<file path="src/rtl/gpr_ctx_xfer.sv">
// Context save/restore engine: streams every GPR out to memory (SAVE) or
// back in from memory (RESTORE) through the register file's ports.
module gpr_ctx_xfer #(
    parameter int REG_NUM = 32,
    parameter int REG_AW  = 5,
    parameter int DATA_W  = 32,
    parameter int MEM_AW  = 32
) (
    input  logic              clk,
    input  logic              reset,
    input  logic              start_save,
    input  logic              start_restore,
    input  logic [MEM_AW-1:0] base_addr,
    output logic              busy,
    output logic              done,
    output logic [REG_AW-1:0] gpr_rd_addr,
    input  logic [DATA_W-1:0] gpr_rd_data,
    output logic              gpr_we_,
    output logic [REG_AW-1:0] gpr_wr_addr,
    output logic [DATA_W-1:0] gpr_wr_data,
    output logic              mem_req,
    output logic              mem_rw,
    output logic [MEM_AW-1:0] mem_addr,
    output logic [DATA_W-1:0] mem_wr_data,
    input  logic [DATA_W-1:0] mem_rd_data,
    input  logic              mem_rdy
);

    // state      | meaning
    // ST_IDLE    | waiting for start_save / start_restore
    // ST_SAVE    | reading GPR[idx], storing it to base_q + 4*idx
    // ST_RESTORE | loading base_q + 4*idx, writing GPR[idx]
    // ST_DONE    | one-cycle completion pulse, still busy
    localparam logic [1:0] ST_IDLE    = 2'd0;
    localparam logic [1:0] ST_SAVE    = 2'd1;
    localparam logic [1:0] ST_RESTORE = 2'd2;
    localparam logic [1:0] ST_DONE    = 2'd3;

    localparam logic [REG_AW-1:0] IDX_LAST  = REG_AW'(REG_NUM - 1);
    localparam logic [MEM_AW-1:0] ALIGN_MSK = ~MEM_AW'(3);

    logic [1:0]        state;
    logic [REG_AW-1:0] idx;
    logic [MEM_AW-1:0] base_q;
    logic [MEM_AW-1:0] word_offset;
    logic              in_save;
    logic              in_restore;
    logic              in_xfer;

    always_ff @(posedge clk) begin
        if (reset) begin
            state  <= ST_IDLE;
            idx    <= '0;
            base_q <= '0;
        end else begin
            case (state)
                ST_IDLE: begin
                    if (start_save) begin
                        state  <= ST_SAVE;
                        idx    <= '0;
                        base_q <= base_addr & ALIGN_MSK;
                    end else if (start_restore) begin
                        state  <= ST_RESTORE;
                        idx    <= '0;
                        base_q <= base_addr & ALIGN_MSK;
                    end
                end
                ST_SAVE, ST_RESTORE: begin
                    // Terminal compare on the last index rather than on wrap, so
                    // REG_NUM == 2**REG_AW still stops after REG_NUM words.
                    if (mem_rdy) begin
                        if (idx == IDX_LAST) begin
                            state <= ST_DONE;
                            idx   <= '0;
                        end else begin
                            idx <= idx + 1'b1;
                        end
                    end
                end
                ST_DONE: begin
                    state <= ST_IDLE;
                end
                default: begin
                    state <= ST_IDLE;
                end
            endcase
        end
    end

    assign in_save     = (state == ST_SAVE);
    assign in_restore  = (state == ST_RESTORE);
    assign in_xfer     = in_save | in_restore;
    assign word_offset = MEM_AW'({idx, 2'b00});

    assign busy = (state != ST_IDLE);
    assign done = (state == ST_DONE);

    // Requests and GPR writes are masked while reset is high so that a reset
    // landing mid-transfer cannot complete one last handshake on its edge.
    assign mem_req     = in_xfer & ~reset;
    assign mem_rw      = in_save;
    assign mem_addr    = in_xfer ? (base_q + word_offset) : '0;
    assign mem_wr_data = in_save ? gpr_rd_data : '0;

    assign gpr_rd_addr = in_save ? idx : '0;
    assign gpr_we_     = ~(in_restore & mem_rdy & ~reset);
    assign gpr_wr_addr = in_restore ? idx : '0;
    assign gpr_wr_data = in_restore ? mem_rd_data : '0;

endmodule

</file>
<file path="config.mk">
export PLATFORM = ihp-sg13g2
export DESIGN_NAME = gpr_ctx_xfer
export DESIGN_NICKNAME = d
export VERILOG_FILES = /design/src/rtl/gpr_ctx_xfer.sv
export SDC_FILE = /design/constraint.sdc
export NUM_CORES = 1
export LEC_CHECK = 0
export BUFFER_PORTS_ARGS = -buffer_cell sg13g2_buf_4
export CAP_MARGIN = 20
export CORE_MARGIN = 20
export CORE_UTILIZATION = 50
export DETAILED_ROUTE_END_ITERATION = 16
export PLACE_DENSITY = 0.88
export SLEW_MARGIN = 5
export SYNTH_ARGS = -nofsm -noshare
export SYNTH_HDL_FRONTEND = slang
export SYNTH_SLANG_ARGS = --single-unit
</file>
<file path="constraint.sdc">
create_clock -name clk -period 3.7 [get_ports clk]
set_input_delay 0.37 -clock clk [delete_from_list [all_inputs] [get_ports clk]]
set_output_delay 0.37 -clock clk [all_outputs]
set_load 0.05 [all_outputs]
</file>
==> results of run 1 <==
## state kept, by name, indices dropped and copies added, names as in the netlist
| signal | count |
|---|---|
| state | 2 |
| idx | 5 |
| base_q | 30 |
## placed cells by master, fill, tap and decap left out
master,n
a221oi_1,2
tielo,2
nor2b_1,3
and4_1,4
tiehi,37
buf_1,38
mux2_1,15
a21o_1,4
nand2_1,72
and2_1,96
nor2_1,46
xor2_1,3
nand3_1,14
nor4_1,1
a21o_2,1
or3_1,1
xnor2_1,10
buf_4,216
inv_1,10
or2_1,5
and3_1,3
nand4_1,11
a21oi_1,41
nor3_1,5
nand3b_1,3
dfrbpq_1,37
nand2b_1,7
a22oi_1,2
or4_1,5
o21ai_1,12
## logic make-up after synthesis
group / share of synthesized area [%]
DFF: 31.7
other: 0.254
AOI/OAI and AO/OA: 10.4
muxes: 4.76
buffers and inverters: 7.84
and+or+nand+nor: 41.7
xor gates and xnor gates: 3.30
## worst paths after layout
| path | end | cells past startpoint |
|---|---|---|
| hold reg to reg | base_q[31] | 2 |
| hold / removal | base_q[31] | 2 |
| setup / recovery | mem_addr[21] | 8 |
| setup reg to reg | base_q[22] | 8 |
## power by group
group / internal (mW) / switching (mW) / total (mW)
Combinational: 0.249 / 0.393 / 0.642
Sequential: 0.600 / 0.0360 / 0.636
Clock: 0.0916 / 0.0957 / 0.187
Total: 0.941 / 0.525 / 1.47
## cell type report
| class | count | area (um2) |
|---|---|---|
| clock buffers | 9 | 131 |
| clock inverters | 3 | 16.3 |
| fillers | 481 | 1870 |
| inverters | 7 | 38.1 |
| multi-input cells | 366 | 3440 |
| flip-flops and latches | 37 | 1810 |
| tie cells | 39 | 283 |
| repair buffers | 245 | 3280 |
## critical path, cell delays in order, from the launching register on
cell and delay (ps):
dfrbpq_1 220, a21o_2 170, a221oi_1 290, or4_1 230, and4_1 210, buf_1 170, nand3b_1 120, mux2_1 180
buf_4 120
## through the flow
stage | instances | power (mW) | hold slack, ps
2_1_floorplan | 493 | 1.03 | 278
3_3_place_gp | 694 | 1.26 | 296
3_5_place_dp | 694 | 1.28 | 304
4_1_cts | 706 | 1.47 | 305
5_1_grt | 706 | 1.53 | 294
6_report | 706 | 1.47 | 311
## routing by layer
layer,GRT usage [%],vias to the layer above,wire [um]
Metal1,-,1974,-
Metal2,30.6,1783,10000
Metal3,17.1,104,8130
Metal4,0.236,0,548
Metal5,0,-,0
==> flow_summary.ini, run 1 <==
[outcome]
status = finished, final reports clean

[place]
gp_congestion = 0.691
pre_cts_ws_ps = 1680
place_area_mm2 = 0.00886
numPortBuffers = 207
dp_hpwl_mm = 16.4

[global_route]
grt.overflow.total = 0
track_usage_pct = 11.6
grt_antenna_before_repair = 0
grt_pass1_vias = 3666
grt_max_degree = 9
grt_pass1_wl_mm = 27.7

[clock_tree]
cts_resized = 0
clkSinkCount = 37
clk_path_buf_depth = 2
postCtsSetupBuffers = 0
clk_latency_ps = 220
cts-htree-levels = 3
path_clk_slew_ps = 40
cts_tree = built
cts_made_buffers = 9
cts-root-buf = buf_4
hold_buffers = 0

[synthesis]
synth_largest_area_cell = dfrbpq_1
synth_ff_type = dfrbpq_1
synthTopCellsByArea = dfrbpq_1 (32%), and2_1 (15%), nand2_1 (9.1%), a21oi_1 (6.5%), nor2_1 (5.8%)
ys_ff_latch = 37
avgSynthCellArea_um2 = 12.5
synth.most_common_cell = and2_1
synthCells = 456
synth.distinct_cells = 33
synth_top_cell_area_share_pct = 31.7
synthesis.area_mm2 = 0.00572
netlist_top_cells_count = and2_1 (96), nand2_1 (72), nor2_1 (46)
yosysSeqAreaShare_pct = 31.7
ys_warn_count = 1

[critical_path]
crit_start = base_q[2]
critPathKind = flop to output pin
r2r-start = state[0]
r2r_setup_slack_ps = 2080
cp.required_ps = 3330
cp_data_arrival_time_ps = 1910
critPathCaptureType = output pin
cp-start-kind = flop
worstPathMaxFanout = 8

[floorplan]
ios = 212
n_tap_cell = 0
initial_core_util_pct = 52.6
row_count = 27
dieWidth_um = 147
core-area_mm2 = 0.0109
dieArea_mm2 = 0.0216
die_y_um = 147

[drt]
routedWlPerCell_um = 26.5
drt_iter0_markers = 212
wl_mm = 18.7
drc = 0
drt_pre_antenna_iters = 4
final_antenna_net_count = 0
dr_total_vias = 3861
via_per_inst = 5.47

[timing]
max_freq_mhz = 438
finalSetupViolations = 0
worstMarginPinSlew_ps = 397
layout_min_cycle_time_ps = 2280
skew_ps = 4.17
worst_slack_ps = 1420
fanout_violations = 0
tns_ps = 0
hold_viol = 0
slew_headroom_pct = 84.2
period_share_pct = 61.8
rsz0062_at_grt = false
maxSlewViolCount = 0

[hold_path]
hold_class = flop to flop
hold_start = base_q[31]

[cells_and_area]
final_core_util_pct = 82.8
area_growth_syn_to_layout_pct = 57.5
stdcell_area_mm2 = 0.00900
nets = 806
final_layout_size_suffix_gt1_share_pct = 30.7
insertedDiodeCount = 0

[power]
ir_worst_vdd_uv = 2990
powerDensity_mw_per_mm2 = 163
p_leak_nw = 195

[job]
cap_violations = 0
(Power assumes the default switching activity.)
==> inputs of run 2 (changes only) <==
CORE_UTILIZATION = 42   (was 50)
PLACE_DENSITY = 0.78   (was 0.88)
clock period = 2 ns   (was 3.7 ns; I/O delays follow)
==> run 2 against run 1 <==
  * Clock power is 91% higher
  * Cell area is 4.0% higher
  * Hold slack worse by 170 ps
  * Largest cell class is now buffers
  * Global-route usage is 1.7 points lower
  * Combinational power is 90% higher
  * Non-clock buffer count is 30 higher
  * Cell count is 4.2% higher
==> flow_summary.ini, run 2 (synthesized netlist as in run 1, its figures left out) <==
[critical_path]
cp.required_ps = 1800
worstPathMaxFanout = 4
cp_data_arrival_time_ps = 1710
critPathKind = flop to output pin
rr_worst_depth = 8
critPathCaptureType = output pin
r2r_setup_slack_ps = 500
reg2reg_to = idx[3]
cp-start-kind = flop
r2r-start = state[0]

[clock_tree]
clk_latency_ps = 230
clk_path_buf_depth = 2
cts_made_buffers = 9
cts-root-buf = buf_4
clkSinkCount = 37
cts-htree-levels = 3
cts_tree = built
path_clk_slew_ps = 50

[drt]
wl_mm = 18.5
drt_iter0_markers = 174
dr_total_vias = 3775
final_antenna_net_count = 0
via_per_inst = 5.13
drc = 0
drt_pre_antenna_iters = 4
routedWlPerCell_um = 25.1

[timing]
skew_ps = 4.85
max_freq_mhz = 525
period_share_pct = 95.3
hold_ws_ps = 139
rsz0062_at_grt = true
fanout_violations = 0
maxSlewViolCount = 0
layout_min_cycle_time_ps = 1910
worstMarginPinSlew_ps = 305
slew_headroom_pct = 87.8
finalSetupViolations = 0
hold_viol = 0

[floorplan]
ios = 212
row_count = 30
die_y_um = 157
n_tap_cell = 0
core-area_mm2 = 0.0132
dieArea_mm2 = 0.0246
initial_core_util_pct = 43.4
dieWidth_um = 157

[global_route]
grt_pass1_wl_mm = 26.9
grt_antenna_before_repair = 0
track_usage_pct = 9.88
grt_max_degree = 9
grt.overflow.total = 0
grt_pass1_vias = 3708

[cells_and_area]
final_core_util_pct = 71.1
area_growth_syn_to_layout_pct = 63.8
regMostFlops = base_q
nets = 836
final_common_cell = buf_4
final_layout_size_suffix_gt1_share_pct = 33.2
top_regs = base_q x30, idx x5, state x2
final_cell_mix = buf_4 (208), and2_1 (96), nand2_1 (72)
stdcell_count = 736
largest_reg_flops = 30
insertedDiodeCount = 0

[place]
gp_congestion = 0.568
dp.cells = 702
numPortBuffers = 207
dp_hpwl_mm = 15.6

[power]
powerDensity_mw_per_mm2 = 294
p_leak_nw = 314
ir_worst_vdd_uv = 4900

[hold_path]
hold_path_end = base_q[23]
hold_start = base_addr[23]
hold_class = input pin to flop
min_path_cells = 3

[job]
cap_violations = 0

[outcome]
status = finished, final reports clean
-- run 2: through the flow --
stage	setup WS (ps)	area (um2)	total power, mW	setup TNS, ps
global route	-53.6	9370	2.90	-188
finish	93.5	9370	2.75	0
global placement	181	8930	2.36	0
detailed placement	147	8930	2.38	0
floorplan	192	6000	1.91	0
CTS	16.1	9130	2.74	0
-- run 2: worst max-delay path by stage --
stage | startpoint | end | slack, ps | cells after the start
2_1_floorplan | idx[0] | mem_addr[22] | 190 | 8
3_5_place_dp | base_q[2] | mem_addr[22] | 150 | 7
3_3_place_gp | base_q[2] | mem_addr[22] | 180 | 7
4_1_cts | base_q[13] | mem_addr[26] | 20 | 8
5_1_grt | base_q[24] | mem_addr[30] | -50 | 8
6_report | base_q[3] | mem_addr[30] | 90 | 10
-- run 2: layer usage --
metal | vias up | track usage, % | routed length, um
Metal1 | 2030 | - | -
Metal2 | 1635 | 26.0 | 9960
Metal3 | 108 | 14.7 | 7830
Metal4 | 2 | 0.114 | 665
Metal5 | - | 0 | 24
-- run 2: layout make-up --
| type | instances | area [um2] |
|---|---|---|
| fillers | 682 | 3800 |
| repair buffers | 275 | 3590 |
| multi-input cells | 366 | 3480 |
| flip-flops and latches | 37 | 1830 |
| tie cells | 39 | 283 |
| clock buffers | 9 | 131 |
| inverters | 7 | 38.1 |
| clock inverters | 3 | 16.3 |
-- run 2: what timing repair did --
item | CTS | global route
setup buffers | 6 | 16
gates resized for setup | 4 | 25
hold buffers | 0 | 0
pin swaps | 4 | 18
endpoints found under the setup margin | 7 | 21
-- run 2: report_power, final --
| group | internal, mW | switching [mW] |
|---|---|---|
| logic | 0.486 | 0.735 |
| clock network | 0.170 | 0.187 |
| registers | 1.12 | 0.0601 |
| total | 1.77 | 0.982 |
-- run 2: critical path, cell delays in order, from the launching register on --
cell and delay [ps]:
dfrbpq_2 200, and3_1 140, a221oi_1 50, buf_2 120
or4_1 240, buf_1 80, a22oi_1 80, buf_2 130
nand4_1 140, mux2_1 190, buf_8 100
==> inputs of run 3 (changes only) <==
--- a/config.mk
+++ b/config.mk
@@ -6,8 +6,10 @@
 export NUM_CORES = 1
 export LEC_CHECK = 0
+export ABC_AREA = 1
 export BUFFER_PORTS_ARGS = -buffer_cell sg13g2_buf_4
 export CAP_MARGIN = 20
 export CORE_MARGIN = 20
-export CORE_UTILIZATION = 42
+export CORE_UTILIZATION = 40
+export CTS_CLUSTER_SIZE = 5
 export DETAILED_ROUTE_END_ITERATION = 16
 export PLACE_DENSITY = 0.78
==> constraint.sdc (replaced) <==
create_clock -name clk -period 2 [get_ports clk]
set_input_delay 0.2 -clock clk [delete_from_list [all_inputs] [get_ports clk]]
set_output_delay 0.2 -clock clk [all_outputs]
set_load 0.1 [all_outputs]
==> run 3 against run 2 <==
  * The flow now finishes with violations (negative setup slack)
  * Critical path depth is 7 higher
  * Clock skew is 2.0 ps higher
  * Highest routed layer unchanged
  * Synthesized area decreased by 14%
  * Sequential power up 19%
==> flow_summary.ini, run 3 <==
[power]
p_leak_nw = 240
power.switching_mw = 2.81
powerDensity_mw_per_mm2 = 567
power_frac_clock_pct = 7.2
internal-power_mw = 2.45
pwr-share-comb_pct = 66.1
ir_worst_vdd_uv = 7780
power.share.sequential_pct = 26.7
switching_share_pct = 53.4

[cells_and_area]
area_growth_syn_to_layout_pct = 88.7
nets = 826
top_regs = base_q x30, idx x5, state x2
final_layout_size_suffix_gt1_share_pct = 40.0
stdcell_area_mm2 = 0.00929
largest_reg_flops = 30
final_common_cell = buf_4
regMostFlops = base_q
insertedDiodeCount = 0
final_cell_mix = buf_4 (197), buf_1 (77), nor2b_1 (66)
fillerInstances = 513

[synthesis]
avgSynthCellArea_um2 = 12.0
synth_top_cell_area_share_pct = 36.8
yosysSeqAreaShare_pct = 36.8
synth.distinct_cells = 24
synth_ff_type = dfrbpq_1
synth.most_common_cell = nor2b_1
ys_warn_count = 1
synthTopCellsByArea = dfrbpq_1 (37%), nor2b_1 (12%), nor2_1 (7.8%), a21oi_1 (7.4%), o21ai_1 (6.6%)
synthesis.area_mm2 = 0.00492
netlist_top_cells_count = nor2b_1 (66), inv_1 (58), nor2_1 (53)
synthCells = 411
ys_ff_latch = 37
synth_largest_area_cell = dfrbpq_1

[timing]
rsz0062_at_grt = true
worst_slack_ps = -319
period_share_pct = 116
skew_ps = 6.87
layout_min_cycle_time_ps = 2320
maxSlewViolCount = 0
hold_ws_ps = 142
max_freq_mhz = 431
finalSetupViolations = 12
fanout_violations = 0
hold_viol = 0
worstMarginPinSlew_ps = 307
slew_headroom_pct = 87.7

[drt]
wl_mm = 18.8
drt_pre_antenna_iters = 4
via_per_inst = 4.96
drt_iter0_markers = 173
dr_total_vias = 3618
routedWlPerCell_um = 25.8
drc = 0
final_antenna_net_count = 0

[critical_path]
r2r-start = state[0]
crit_start = base_q[2]
cp-start-kind = flop
cp_data_arrival_time_ps = 2120
critPathKind = flop to output pin
critPathCaptureType = output pin
cp.required_ps = 1800
worstPathMaxFanout = 3

[place]
place_area_mm2 = 0.00860
dp_hpwl_mm = 15.9
numPortBuffers = 207
gp_congestion = 0.561
pre_cts_ws_ps = -8.42

[global_route]
grt_antenna_before_repair = 0
grt_max_degree = 9
track_usage_pct = 10.7
grt_pass1_vias = 3566
grt_pass1_wl_mm = 26.4
grt.overflow.total = 0

[clock_tree]
cts-htree-levels = 3
path_clk_slew_ps = 50
cts_made_buffers = 9
clk_latency_ps = 220
cts-root-buf = buf_4
clkSinkCount = 37
cts_tree = built
clk_path_buf_depth = 2
hold_buffers = 0

[outcome]
status = finished, violations left
violations = negative setup slack

[floorplan]
dieWidth_um = 151
dieArea_mm2 = 0.0228
die_y_um = 151
row_count = 28
core-area_mm2 = 0.0117
initial_core_util_pct = 42.1
n_tap_cell = 0
ios = 212

[hold_path]
hold_class = input pin to flop
hold_start = reset

[job]
cap_violations = 0
run 3: critical path, stage by stage (launching register included):
cell      delay [ps]
dfrbpq_2         200
nand2_2           60
inv_2             40
a21oi_2           70
nand2_2           40
nand3_1          110
nand2_2           70
nand3_1          150
nor3_2           140
nand3_1          190
nor3_2           130
nand2_2          110
nor3_2           120
nand4_1          150
buf_1            100
o21ai_1           50
nor2_2            60
buf_8            120
run 3: what timing repair did:
action | 4_1_cts | 5_1_grt
pin swaps | 12 | 18
setup buffers | 37 | 16
resized for setup | 28 | 22
setup endpoints to repair | 10 | 20
run 3: per-layer routing:
| layer | routed length [um] | part of all wire, % | up-vias | track usage [%] |
|---|---|---|---|---|
| Metal1 | - | - | 1941 | - |
| Metal2 | 8270 | 44 | 1588 | 24.3 |
| Metal3 | 9870 | 52 | 85 | 18.9 |
| Metal4 | 608 | 3.2 | 4 | 0 |
| Metal5 | 59 | 0.31 | - | 0 |
run 3: final timing paths:
kind	slack (ps)	to	cells past startpoint
max	-320	mem_addr[30]	17
min	140	idx[3]	2
max reg2reg	630	state[1]	9
min reg2reg	310	base_q[31]	2
run 3: final cells by class:
cell class / count / area (um2) / share of cell area, %
Clock buffer: 13 / 160 / 1.72
Clock inverter: 3 / 16.3 / 0.176
Inverter: 60 / 337 / 3.63
Multi-Input combinational cell: 288 / 2830 / 30.5
Sequential cell: 37 / 1820 / 19.6
Tie cell: 39 / 283 / 3.05
Timing Repair Buffer: 290 / 3840 / 41.4
run 3: through the flow:
step                utilization [%]  total power [mW]  cells  setup TNS [ps]
floorplan                         -              3.76    448            -752
global placement               73.6              4.72    683               0
detailed placement             73.6              4.76    683           -8.42
CTS                            78.9              5.25    735           -1950
global route                   79.5              5.49    730           -5170
finish                         79.5              5.26    730           -2780
run 3: cells by family after synthesis:
group	Yosys count	synth area share [%]
DFF	37	36.8
AOI/OAI and AO/OA	79	14.9
other	2	0.295
buffers and inverters	84	10.3
and+or+nand+nor	208	37.4
xor gates and xnor gates	1	0.295
run 3: power groups by stage:
stage	combinational (mW)	sequential, mW	clock (mW)
final	3.48	1.41	0.377
after global routing	3.66	1.42	0.417
after CTS	3.46	1.40	0.386
after detailed placement	3.35	1.41	0
after global placement	3.32	1.40	0
after floorplan	2.38	1.39	0
